[src/rtl/keccak_ctrl_pkg.sv]
// Shared types and defaults for the Keccak round controller.
// Provides the FSM state enum, round index width and default parameters.
package keccak_ctrl_pkg;

  localparam int NUM_ROUNDS_DEF   = 24;
  localparam int ROUND_W          = 5;
  localparam int STEP_TIMEOUT_DEF = 64;

  typedef enum logic [3:0] {
    IDLE,
    PAR_S,
    PAR_W,
    ROT_S,
    ROT_W,
    PER_S,
    PER_W,
    REV_S,
    REV_W,
    RC_S,
    RC_W,
    DONE
`ifdef STEP_WDOG_EN
    ,
    ERR
`endif
  } state_t;

endpackage

[src/rtl/step_watchdog.sv]
// Per-step wait counter: cleared while a step is being started, counts
// wait cycles; expired flags the cycle in which the TIMEOUT-th wait occurs.
// Ports: clk, rst (async active-low), clear, tick -> expired.
module step_watchdog #(
  parameter int TIMEOUT = 64
) (
  input  logic clk,
  input  logic rst,
  input  logic clear,
  input  logic tick,
  output logic expired
);

  localparam int W = $clog2(TIMEOUT + 1);

  logic [W-1:0] cnt;

  always_ff @(posedge clk or negedge rst) begin
    if (!rst) begin
      cnt <= '0;
    end else if (clear) begin
      cnt <= '0;
    end else if (tick) begin
      cnt <= cnt + 1'b1;
    end
  end

  assign expired = tick && (cnt == W'(TIMEOUT - 1));

endmodule

[src/rtl/keccak_round_ctrl.sv]
// Keccak round controller: sequences par/rot/per/rev/RC steps for
// NUM_ROUNDS rounds per message. Inputs: clk, rst (async active-low),
// start, ready_*, co. Outputs: start_*, cnt_up, busy, done, round, err.
// Optional step watchdog enabled by defining STEP_WDOG_EN.
module keccak_round_ctrl
  import keccak_ctrl_pkg::*;
#(
  parameter int NUM_ROUNDS = NUM_ROUNDS_DEF
`ifdef STEP_WDOG_EN
  ,
  parameter int STEP_TIMEOUT = STEP_TIMEOUT_DEF
`endif
) (
  input  logic               clk,
  input  logic               rst,
  input  logic               start,
  input  logic               ready_par,
  input  logic               ready_rot,
  input  logic               ready_per,
  input  logic               ready_rev,
  input  logic               ready_RC,
  input  logic               co,
  output logic               start_par,
  output logic               start_rot,
  output logic               start_per,
  output logic               start_rev,
  output logic               start_RC,
  output logic               cnt_up,
  output logic               busy,
  output logic               done,
  output logic [ROUND_W-1:0] round,
  output logic               err
);

  state_t             state;
  logic [ROUND_W-1:0] next_round;

  assign next_round = (round == ROUND_W'(NUM_ROUNDS - 1))
                    ? '0 : round + 1'b1;

`ifdef STEP_WDOG_EN
  logic in_start;
  logic in_wait;
  logic step_ready;
  logic expired;
  logic timeout;

  always_comb begin
    in_start   = 1'b0;
    in_wait    = 1'b0;
    step_ready = 1'b0;
    case (state)
      PAR_S, ROT_S, PER_S, REV_S, RC_S: in_start = 1'b1;
      PAR_W: begin in_wait = 1'b1; step_ready = ready_par; end
      ROT_W: begin in_wait = 1'b1; step_ready = ready_rot; end
      PER_W: begin in_wait = 1'b1; step_ready = ready_per; end
      REV_W: begin in_wait = 1'b1; step_ready = ready_rev; end
      RC_W:  begin in_wait = 1'b1; step_ready = ready_RC;  end
      default: ;
    endcase
  end

  step_watchdog #(
    .TIMEOUT(STEP_TIMEOUT)
  ) u_wdog (
    .clk    (clk),
    .rst    (rst),
    .clear  (in_start),
    .tick   (in_wait),
    .expired(expired)
  );

  // A ready arriving in the last allowed cycle still wins.
  assign timeout = expired && !step_ready;
`else
  assign err = 1'b0;
`endif

  always_ff @(posedge clk or negedge rst) begin
    if (!rst) begin
      state     <= IDLE;
      start_par <= 1'b0;
      start_rot <= 1'b0;
      start_per <= 1'b0;
      start_rev <= 1'b0;
      start_RC  <= 1'b0;
      cnt_up    <= 1'b0;
      busy      <= 1'b0;
      done      <= 1'b0;
      round     <= '0;
`ifdef STEP_WDOG_EN
      err       <= 1'b0;
`endif
    end else begin
      start_par <= 1'b0;
      start_rot <= 1'b0;
      start_per <= 1'b0;
      start_rev <= 1'b0;
      start_RC  <= 1'b0;
      cnt_up    <= 1'b0;
      done      <= 1'b0;
      case (state)
        IDLE: if (start) begin
          state     <= PAR_S;
          start_par <= 1'b1;
          busy      <= 1'b1;
`ifdef STEP_WDOG_EN
          err       <= 1'b0;
`endif
        end
        PAR_S: state <= PAR_W;
        PAR_W: if (ready_par) begin
          state     <= ROT_S;
          start_rot <= 1'b1;
        end
        ROT_S: state <= ROT_W;
        ROT_W: if (ready_rot) begin
          state     <= PER_S;
          start_per <= 1'b1;
        end
        PER_S: state <= PER_W;
        PER_W: if (ready_per) begin
          state     <= REV_S;
          start_rev <= 1'b1;
        end
        REV_S: state <= REV_W;
        REV_W: if (ready_rev) begin
          state    <= RC_S;
          start_RC <= 1'b1;
        end
        RC_S: state <= RC_W;
        RC_W: if (ready_RC) begin
          // Counter steps on the last round too, so it wraps to 0.
          cnt_up <= 1'b1;
          if (co) begin
            state <= DONE;
            done  <= 1'b1;
            round <= '0;
          end else begin
            state     <= PAR_S;
            start_par <= 1'b1;
            round     <= next_round;
          end
        end
        DONE: begin
          state <= IDLE;
          busy  <= 1'b0;
        end
`ifdef STEP_WDOG_EN
        ERR: begin
          state <= IDLE;
          busy  <= 1'b0;
        end
`endif
        default: begin
          state <= IDLE;
          busy  <= 1'b0;
        end
      endcase
`ifdef STEP_WDOG_EN
      // Only reachable in a wait state without ready: no pulse pending.
      if (timeout) begin
        state <= ERR;
        err   <= 1'b1;
      end
`endif
    end
  end

endmodule

[config.mk]
export PLATFORM = asap7
export DESIGN_NAME = keccak_round_ctrl
export DESIGN_NICKNAME = d
export VERILOG_FILES = /design/src/rtl/keccak_ctrl_pkg.sv /design/src/rtl/step_watchdog.sv /design/src/rtl/keccak_round_ctrl.sv
export SDC_FILE = /design/constraint.sdc
export NUM_CORES = 1
export LEC_CHECK = 0
export ABC_AREA = 1
export BUFFER_PORTS_ARGS = -buffer_cell BUFx4_ASAP7_75t_R
export CAP_MARGIN = 20
export CORE_MARGIN = 1.2
export CORE_UTILIZATION = 59
export CORNER = TC
export CTS_CLUSTER_DIAMETER = 8
export DETAILED_ROUTE_END_ITERATION = 10
export PLACE_DENSITY = 0.82
export SLEW_MARGIN = 20
export SYNTH_ARGS = -nofsm -noshare
export SYNTH_HDL_FRONTEND = slang
export SYNTH_SLANG_ARGS = --single-unit
export TNS_END_PERCENT = 10
[constraint.sdc]
# times in ps, capacitances in fF
create_clock -name clk -period 390 [get_ports clk]
set_input_delay 19.5 -clock clk [delete_from_list [all_inputs] [get_ports clk]]
set_output_delay 19.5 -clock clk [all_outputs]
set_load 1 [all_outputs]
==> results of run 1 <==
-- critical path, cell delays in order, from the launching register on --
cell and delay [ps]:
DFFASRHQNx1 86, NAND2x1 53, NOR2x1 30, NAND2x1 17, NAND2x1 12, NOR2x1 21
AND3x1 28
-- sequential cells by signal, indices dropped and copies added (netlist names) --
signal,flops
start_rev,1
start_rot,1
state,4
start_per,1
round,5
start_RC,1
busy,1
done,1
start_par,1
cnt_up,1
-- logic make-up (layout without fill, tap and decap cells) --
kind of cell	Yosys count	in the layout
AOI/OAI and AO/OA	17	17
and+or+nand+nor	51	51
other	2	18
xor gates and xnor gates	2	2
DFF	17	17
buffers and inverters	28	57
-- synth_stat cells, drive strengths merged --
library cell / number / area [um^2]
INV: 26 / 1.25
NAND2: 19 / 1.95
DFFASRHQN: 17 / 6.44
NOR2: 13 / 1.20
AO21: 6 / 0.525
AND2: 5 / 0.437
AND3: 5 / 0.437
NAND3: 4 / 0.642
NOR3: 4 / 0.642
OA21: 4 / 0.408
BUF: 2 / 0.160
OAI21: 2 / 0.233
XOR2: 2 / 0.335
AO22: 1 / 0.131
AOI21: 1 / 0.117
AOI22: 1 / 0.146
OA22: 1 / 0.146
OAI22: 1 / 0.146
OR3: 1 / 0.0875
TIEHI: 1 / 0.0437
TIELO: 1 / 0.0437
-- timing repair --
action / in CTS / in global routing
endpoints found under the hold margin: 21 / 0
hold buffers: 6 / 0
endpoints found under the setup margin: 0 / 0
-- per-layer routing --
metal  global-route usage  part of all wire  up-vias
M7                      0                 0        -
M6                      0                 0        0
M5                 0.0199             0.043        0
M4                 0.0187             0.093       17
M3                  0.112              0.48       64
M2                  0.134              0.38      562
M1                      -                 -      426
-- through the flow --
stage	hold slack [ps]	area, um^2	cells	power (W)
4_1_cts	10.3	20.0	198	0.000237
3_5_place_dp	28.3	19.3	188	0.000211
2_1_floorplan	-1.66	16.2	133	0.000184
6_report	10.7	20.0	198	0.000237
5_1_grt	8.65	20.0	198	0.000247
3_3_place_gp	27.7	19.3	188	0.000209
-- worst max path at each step --
stage	start	end	slack (ps)	depth (start not counted)
floorplan	state[0]$_DFFE_PN0P_	state[0]$_DFFE_PN0P_	146	6
global placement	state[1]$_DFFE_PN0P_	state[0]$_DFFE_PN0P_	138	6
detailed placement	state[1]$_DFFE_PN0P_	state[0]$_DFFE_PN0P_	133	6
CTS	state[1]$_DFFE_PN0P_	state[0]$_DFFE_PN0P_	130	6
global route	state[0]$_DFFE_PN0P_	state[0]$_DFFE_PN0P_	118	6
finish	state[1]$_DFFE_PN0P_	state[0]$_DFFE_PN0P_	129	6
-- final cells by class --
cell class,count,share of cell area
Multi-Input combinational cell,70,0.379
Sequential cell,17,0.322
Tap cell,36,0.0525
Clock buffer,4,0.0146
Inverter,26,0.0627
Tie cell,18,0.0394
Timing Repair Buffer,27,0.129
-- power groups by stage --
stage / sequential [W] / clock, W / combinational (W)
finish: 0.0000787 / 0.0000256 / 0.000133
detailed placement: 0.0000802 / 0 / 0.000131
floorplan: 0.0000750 / 0 / 0.000109
CTS: 0.0000788 / 0.0000258 / 0.000133
global route: 0.0000797 / 0.0000271 / 0.000140
global placement: 0.0000797 / 0 / 0.000129
==> out/qor.csv, run 1 <==
stage,metric,value,unit
routing,wl_m3,123,um
clock_tree,htreeDepth,1,
synth,synth-seq-cells,17,
routing,dr.pass1.iters,2,
worst_hold_path,holdPathStages,3,
final_layout,fillers,116,
critical_path,cp.arrival,291,ps
synth,synth_comb_area_leader,simple AND/OR/NAND/NOR gates,
clock_tree,cts_inserted_buffers,3,
worst_hold_path,min_to,round[2]$_DFFE_PN0P_,
critical_path,crit_type,flip-flop to flip-flop,
clock_tree,ctsLongestPathBuffers,2,
routing,m2Wirelength,98,um
routing,drc_errors,0,
routing,wl_per_cell,1.30,um
final_layout,layout_common_cells,"INVx1, BUFx4, DFFASRHQNx1, TIEHIx1, NAND2x1",
routing,vias,1069,
die,io_pins,23,
die,die_height,7.53,um
clock_tree,cts_tree,built,
routing,via_per_inst,5.40,
power,intPower,0.000130,W
die,rows,18,
routing,drt-total-wl,258,um
timing,fin_crit,261,ps
job,drv_cap,0,
critical_path,r2r_setup_slack,129,ps
critical_path,worstPathRequired,420,ps
synth,synth-simple-area-share,0.347,
clock_tree,clock_latency,44,ps
global_route,overflow,0,
final_layout,synthToLayoutAreaGrowth,28.7,%
die,die_w,7.53,um
power,p_switching,0.000107,W
power,combPwrFrac,0.560,
synth,synth-xor-area-share,0.0216,
timing,timing.final.crit_share,0.669,
worst_hold_path,worstHoldStart,co,
synth,synth_compound_area_frac,0.119,
critical_path,r2r_end,state[0]$_DFFE_PN0P_,
die,initial_core_util,0.629,
power,powerDensity,11900,nW/um^2
power,switching_share,0.450,
timing,setup_ws,129,ps
routing,dr_wl_m4,24,um
timing,finalSetupViolations,0,
clock_tree,clkSinkCount,17,
timing,skew,3.33,ps
critical_path,worstSetupStartpointType,flip-flop,
timing,rsz0062_at_grt,no,
timing,worst_slew_pin_slew,75.9,ps
placed_design,gp_congestion,0.506,
final_layout,seq_area,6.44,um^2
routing,drt_iter0_drc,14,
synth,synthCells,117,
synth,synth_adder_area_share,0,
global_route,grt_max_degree,18,
placed_design,place_hpwl,212,um
final_layout,drive_gt1_frac,0.315,
global_route,grt_pass1_wl,433,um
final_layout,fin_util,0.810,
timing,hold_violations,0,
timing,totalNegativeSetupSlack,0,ps
final_layout,multi_input_area,7.58,um^2
power,vdd_drop_max,6.19,mV
worst_hold_path,holdCritPathClass,input port to flip-flop,
critical_path,crit_path_max_fanout,6,
synth,synth.distinct_cells,27,
critical_path,r2r_cells,6,
routing,ant_nets,0,
synth,yosysWarnings,1,
timing,fmax,3.83,GHz
timing,slew_headroom,0.763,
power,p_seq_frac,0.332,
final_layout,layout_commonest_cell,INVx1,
synth,syn-mean-instance-area,0.133,um^2
clock_tree,post_cts.repair.setup_buffers,0,
global_route,grt_usage,0.0581,
critical_path,crit_path_end_kind,flip-flop,
placed_design,port_buffers,21,
clock_tree,path_clk_slew,28,ps
placed_design,pre_cts_slack,133,ps
critical_path,regToRegStartpoint,state[1]$_DFFE_PN0P_,
synth,syn_area,15.5,um^2
die,die-area,56.7,um^2
power,power_frac_clock,0.108,
power,leakage,14.3,nW
status,run_status,completed,
global_route,first_global_vias,993,
die,core,24.7,um^2
clock_tree,cts_resized,0,
final_layout,n_antenna_cell,0,
timing,drv_slew,0,
synth,seq_area_frac_synth,0.415,
final_layout,nNetsFinal,172,
clock_tree,root_buffer,BUFx2,
(Power assumes the default switching activity.)
==> run 2, diff against run 1 <==
CORE_ASPECT_RATIO = 0.6   (was not set)
CORE_UTILIZATION = 50   (was 59)
PLACE_DENSITY = 0.74   (was 0.82)
clock period = 240 ps   (was 390 ps; I/O delays follow)
==> run 2 against run 1 <==
Critical path depth increased by 3; utilization decreased by 7.5 points; register-to-register slack worse by 120 ps; largest power group unchanged; count of clock-buffer cells in the layout unchanged; wire length up 17%; hold slack got worse by 6.2 ps.
==> out/qor.csv, run 2 (synthesized netlist as in run 1, its figures left out) <==
stage,metric,value,unit
placed_design,gp_congestion,0.510,
power,leakage,16.3,nW
final_layout,fin_util,0.735,
critical_path,crit_path_max_incr_delay,67,ps
routing,dr_wl_m4,32,um
status,run_status,completed,
critical_path,r2r_cells,9,
routing,wl_m3,135,um
global_route,grt_pass1_wl,502,um
critical_path,cp.arrival,260,ps
final_layout,regMostFlops,round,
critical_path,cp-startpoint,state[1]$_DFFE_PN0P_,
clock_tree,clkSinkCount,17,
job,drv_cap,0,
timing,fmax,4.33,GHz
timing,rsz0062_at_grt,no,
timing,slew_headroom,0.762,
placed_design,port_buffers,21,
clock_tree,root_buffer,BUFx2,
die,rows,15,
die,die_w,9.59,um
routing,drt-total-wl,303,um
final_layout,drive_gt1_frac,0.377,
final_layout,layout_commonest_cell,INVx1,
final_layout,layout_common_cells,"INVx1, BUFx4, DFFASRHQNx1, TIEHIx1",
clock_tree,path_clk_slew,32,ps
die,die-area,64.4,um^2
clock_tree,cts_inserted_buffers,3,
timing,hold_violations,0,
timing,timing.final.crit_share,0.963,
clock_tree,cts_tree,built,
critical_path,cp_slowest_cell,DFFASRHQNx1,
final_layout,biggestRegsByFlops,"round (5), state (4)",
timing,totalNegativeSetupSlack,0,ps
final_layout,largest_reg_flops,5,
critical_path,cp_num_buf_inv,3,
critical_path,regToRegStartpoint,state[1]$_DFFE_PN0P_,
critical_path,cpMostUsedCell,NAND2x2,
timing,finalSetupViolations,0,
placed_design,pre_cts_slack,3.03,ps
global_route,first_global_vias,1100,
critical_path,crit_path_end_kind,flip-flop,
final_layout,fillers,149,
placed_design,place_area,19.8,um^2
routing,m2Wirelength,119,um
critical_path,crit_path_max_fanout,5,
routing,ant_nets,0,
placed_design,place_hpwl,243,um
routing,drt_iter0_drc,3,
power,vdd_drop_max,4.78,mV
routing,via_per_inst,5.51,
clock_tree,htreeDepth,1,
die,initial_core_util,0.538,
die,die_height,6.72,um
routing,highest_layer,M5,
clock_tree,ctsLongestPathBuffers,2,
critical_path,worstPathRequired,269,ps
routing,vias,1129,
final_layout,synthToLayoutAreaGrowth,36.7,%
global_route,overflow,0,
die,io_pins,23,
critical_path,cp-endpoint,round[1]$_DFFE_PN0P_,
final_layout,final_area,21.2,um^2
timing,skew,3.84,ps
global_route,grt_usage,0.0637,
timing,worst_slew_pin_slew,76.2,ps
die,core,28.9,um^2
critical_path,cp_num_cells,9,
worst_hold_path,holdCritPathClass,input port to async pin,
critical_path,r2r_setup_slack,9,ps
routing,wl_per_cell,1.48,um
global_route,grt_max_degree,18,
critical_path,crit_type,flip-flop to flip-flop,
final_layout,nNetsFinal,185,
critical_path,r2r_end,round[1]$_DFFE_PN0P_,
timing,setup_ws,8.85,ps
critical_path,crit_chain,BUFx6f -> INVx3 -> NAND2x2 -> NOR2x2 -> NAND2x2 -> INVx5 -> NAND2x2 -> XOR2x1 -> NOR2x1,
critical_path,crit_family,flip-flops,
final_layout,n_antenna_cell,0,
critical_path,worstSetupStartpointType,flip-flop,
timing,fin_crit,231,ps
clock_tree,clock_latency,46,ps
timing,drv_slew,0,
routing,dr.pass1.iters,2,
routing,drc_errors,0,
power,powerDensity,21200,nW/um^2
==> run 2: how the worst min path moves through the flow <==
stage / from / end / slack (ps) / depth (start not counted)
floorplan: rst / busy$_DFFE_PN0P_ / -9 / 0
global placement: rst / round[0]$_DFFE_PN0P_ / 21 / 1
detailed placement: rst / round[0]$_DFFE_PN0P_ / 21 / 1
CTS: ready_rev / start_RC$_DFF_PN0_ / 5 / 3
global route: ready_rot / start_per$_DFF_PN0_ / 2 / 3
finish: rst / round[0]$_DFFE_PN0P_ / 5 / 3
==> run 2: repair_timing <==
item | 4_1_cts | 5_1_grt
pin swaps | 0 | 1
setup buffers | 3 | 1
hold endpoints to repair | 24 | 0
setup endpoints to repair | 1 | 2
hold buffers | 8 | 0
gates resized for setup | 0 | 1
==> run 2: area by class of cell <==
type / instances / area, um^2 / share of cell area
multi-input cells: 70 / 7.70 / 0.363
flip-flops and latches: 17 / 6.44 / 0.304
repair buffers: 40 / 3.75 / 0.177
inverters: 26 / 1.25 / 0.0591
well taps: 30 / 0.875 / 0.0412
tie cells: 18 / 0.787 / 0.0371
clock buffers: 4 / 0.423 / 0.0199
==> run 2: power breakdown <==
| group | switching (W) | internal, W |
|---|---|---|
| Clock | 0.0000283 | 0.0000303 |
| Sequential | 0.0000130 | 0.000100 |
| Combinational | 0.000150 | 0.000127 |
==> run 2: routing by layer <==
| layer | vias up | global-route usage |
|---|---|---|
| M7 | - | 0 |
| M6 | 0 | 0 |
| M5 | 0 | 0.0218 |
| M4 | 15 | 0.0279 |
| M3 | 73 | 0.117 |
| M2 | 589 | 0.146 |
| M1 | 452 | - |
==> run 2: worst reg2reg max path, stage delays in order (launching register included) <==
cell and delay, ps:
DFFASRHQNx1 67, BUFx6f 27, INVx3 12, NAND2x2 11, NOR2x2 16, NAND2x2 16
INVx5 15, NAND2x2 12, XOR2x1 27, NOR2x1 12
==> run 2: per-stage QoR <==
step / instances / power, W / hold WS, ps
final: 205 / 0.000449 / 4.50
after global routing: 205 / 0.000468 / 1.84
after CTS: 204 / 0.000444 / 4.84
after detailed placement: 189 / 0.000370 / 20.8
after global placement: 189 / 0.000368 / 20.6
after floorplan: 133 / 0.000302 / -9.16
==> run 3, diff against run 2 <==
CORE_UTILIZATION = 24   (was 50)
PLACE_DENSITY = 0.42   (was 0.74)
clock period = 280 ps   (was 240 ps; I/O delays follow)
==> run 3 against run 2 <==
Flip-flop and latch count stayed put; clock power is 17% lower; hold slack worse by 2.1 ps; wire length is 2.3% lower; critical endpoint unchanged; highest routed layer unchanged.
==> out/qor.csv, run 3 (synthesized netlist as in run 1, its figures left out) <==
stage,metric,value,unit
routing,dr.pass1.iters,3,
global_route,grt_usage,0.0345,
final_layout,regMostFlops,round,
power,leakage,14.8,nW
power,power_frac_clock,0.140,
final_layout,nNetsFinal,174,
placed_design,gp_congestion,0.507,
final_layout,multi_input_area,7.58,um^2
global_route,grt_pass1_wl,491,um
timing,finalSetupViolations,0,
power,intPower,0.000197,W
timing,hold_violations,0,
final_layout,synthToLayoutAreaGrowth,32.2,%
critical_path,cp.arrival,286,ps
clock_tree,ctsLongestPathBuffers,2,
final_layout,fillers,307,
routing,drt-total-wl,296,um
timing,fin_crit,257,ps
timing,totalNegativeSetupSlack,0,ps
routing,drc_errors,0,
critical_path,crit_path_max_fanout,5,
power,combPwrFrac,0.547,
worst_hold_path,holdCritPathClass,input port to flip-flop,
critical_path,crit_type,flip-flop to flip-flop,
clock_tree,path_clk_slew,31,ps
power,p_switching,0.000152,W
die,die_w,12.8,um
global_route,first_global_vias,1024,
die,die-area,110,um^2
routing,wl_per_cell,1.42,um
critical_path,worstSetupStartpointType,flip-flop,
die,die_height,8.63,um
power,powerDensity,17000,nW/um^2
routing,dr_wl_m4,17,um
timing,setup_ws,23.4,ps
power,p_seq_frac,0.313,
final_layout,layout_common_cells,"INVx1, BUFx4, DFFASRHQNx1, TIEHIx1, NAND2x1",
timing,skew,3.68,ps
timing,worst_slew_pin_slew,75.4,ps
timing,fmax,3.90,GHz
placed_design,port_buffers,21,
routing,drt_iter0_drc,17,
placed_design,place_hpwl,248,um
final_layout,biggestRegsByFlops,"round (5), state (4)",
routing,highest_layer,M5,
final_layout,layout_commonest_cell,INVx1,
routing,via_per_inst,5.14,
routing,m2Wirelength,135,um
critical_path,crit_path_end_kind,flip-flop,
timing,slew_headroom,0.764,
final_layout,drive_gt1_frac,0.323,
job,drv_cap,0,
die,rows,22,
timing,drv_slew,0,
clock_tree,root_buffer,BUFx2,
die,initial_core_util,0.253,
timing,hold_slack,2.42,ps
critical_path,worstPathRequired,309,ps
power,vdd_drop_max,4.29,mV
critical_path,r2r_setup_slack,23,ps
die,io_pins,23,
clock_tree,clkSinkCount,17,
routing,vias,1069,
die,core,61.3,um^2
clock_tree,htreeDepth,1,
clock_tree,cts_tree,built,
placed_design,pre_cts_slack,26.1,ps
routing,ant_nets,0,
clock_tree,cts_inserted_buffers,3,
global_route,grt_max_degree,18,
final_layout,seq_area,6.44,um^2
routing,wl_m3,126,um
global_route,overflow,0,
clock_tree,clock_latency,45,ps
timing,rsz0062_at_grt,no,
timing,timing.final.crit_share,0.916,
final_layout,largest_reg_flops,5,
power,switching_share,0.436,
status,run_status,completed,
final_layout,n_antenna_cell,0,
## run 3: path summary, 6_finish.rpt
path,startpoint,endpoint,cells past startpoint
hold / removal,co,round[2]$_DFFE_PN0P_,3
min in group asynchronous,rst,start_par$_DFF_PN0_,3
max in group asynchronous,rst,state[3]$_DFFE_PN0P_,3
setup / recovery,state[1]$_DFFE_PN0P_,round[1]$_DFFE_PN0P_,8
hold reg to reg,round[3]$_DFFE_PN0P_,round[3]$_DFFE_PN0P_,1
setup reg to reg,state[1]$_DFFE_PN0P_,round[1]$_DFFE_PN0P_,8
## run 3: layer usage
metal | up-vias | global-route usage
M2 | 579 | 0.0827
M7 | - | 0
M3 | 44 | 0.0587
M5 | 0 | 0.0156
M1 | 430 | -
M4 | 16 | 0.0129
M6 | 0 | 0
## run 3: through the flow
| stage | cell area, um^2 | util | std cells | total power, W |
|---|---|---|---|---|
| floorplan | 16.2 | - | 133 | 0.000256 |
| global placement | 19.7 | 0.321 | 198 | 0.000303 |
| detailed placement | 19.7 | 0.321 | 198 | 0.000302 |
| CTS | 20.5 | 0.335 | 208 | 0.000352 |
| global route | 20.5 | 0.335 | 208 | 0.000366 |
| finish | 20.5 | 0.335 | 208 | 0.000349 |
## run 3: what timing repair did
action                                 CTS  global route
gates resized for setup                  0             0
endpoints found under the hold margin   21             0
setup buffers                            0             0
hold buffers                             6             0
## run 3: final cells by class
class | count | area share
Tap cell | 44 | 0.0625
Timing Repair Buffer | 29 | 0.134
Inverter | 26 | 0.0611
Sequential cell | 17 | 0.314
Clock buffer | 4 | 0.0206
Multi-Input combinational cell | 70 | 0.369
Tie cell | 18 | 0.0384
## run 3: worst max-delay path, stage by stage, from the launching register on
cell	delay (ps)
DFFASRHQNx1	87
INVx3	27
NAND2x2	19
NOR2x2	19
NAND2x2	19
INVx5	17
NAND2x2	12
XOR2x1	26
NOR2x1	11
## run 3: power by group through the flow
stage	Clock, W	Combinational [W]	Sequential (W)
floorplan	0	0.000152	0.000104
global placement	0	0.000192	0.000111
detailed placement	0	0.000190	0.000112
CTS	0.0000505	0.000192	0.000110
global route	0.0000523	0.000202	0.000111
finish	0.0000489	0.000191	0.000109
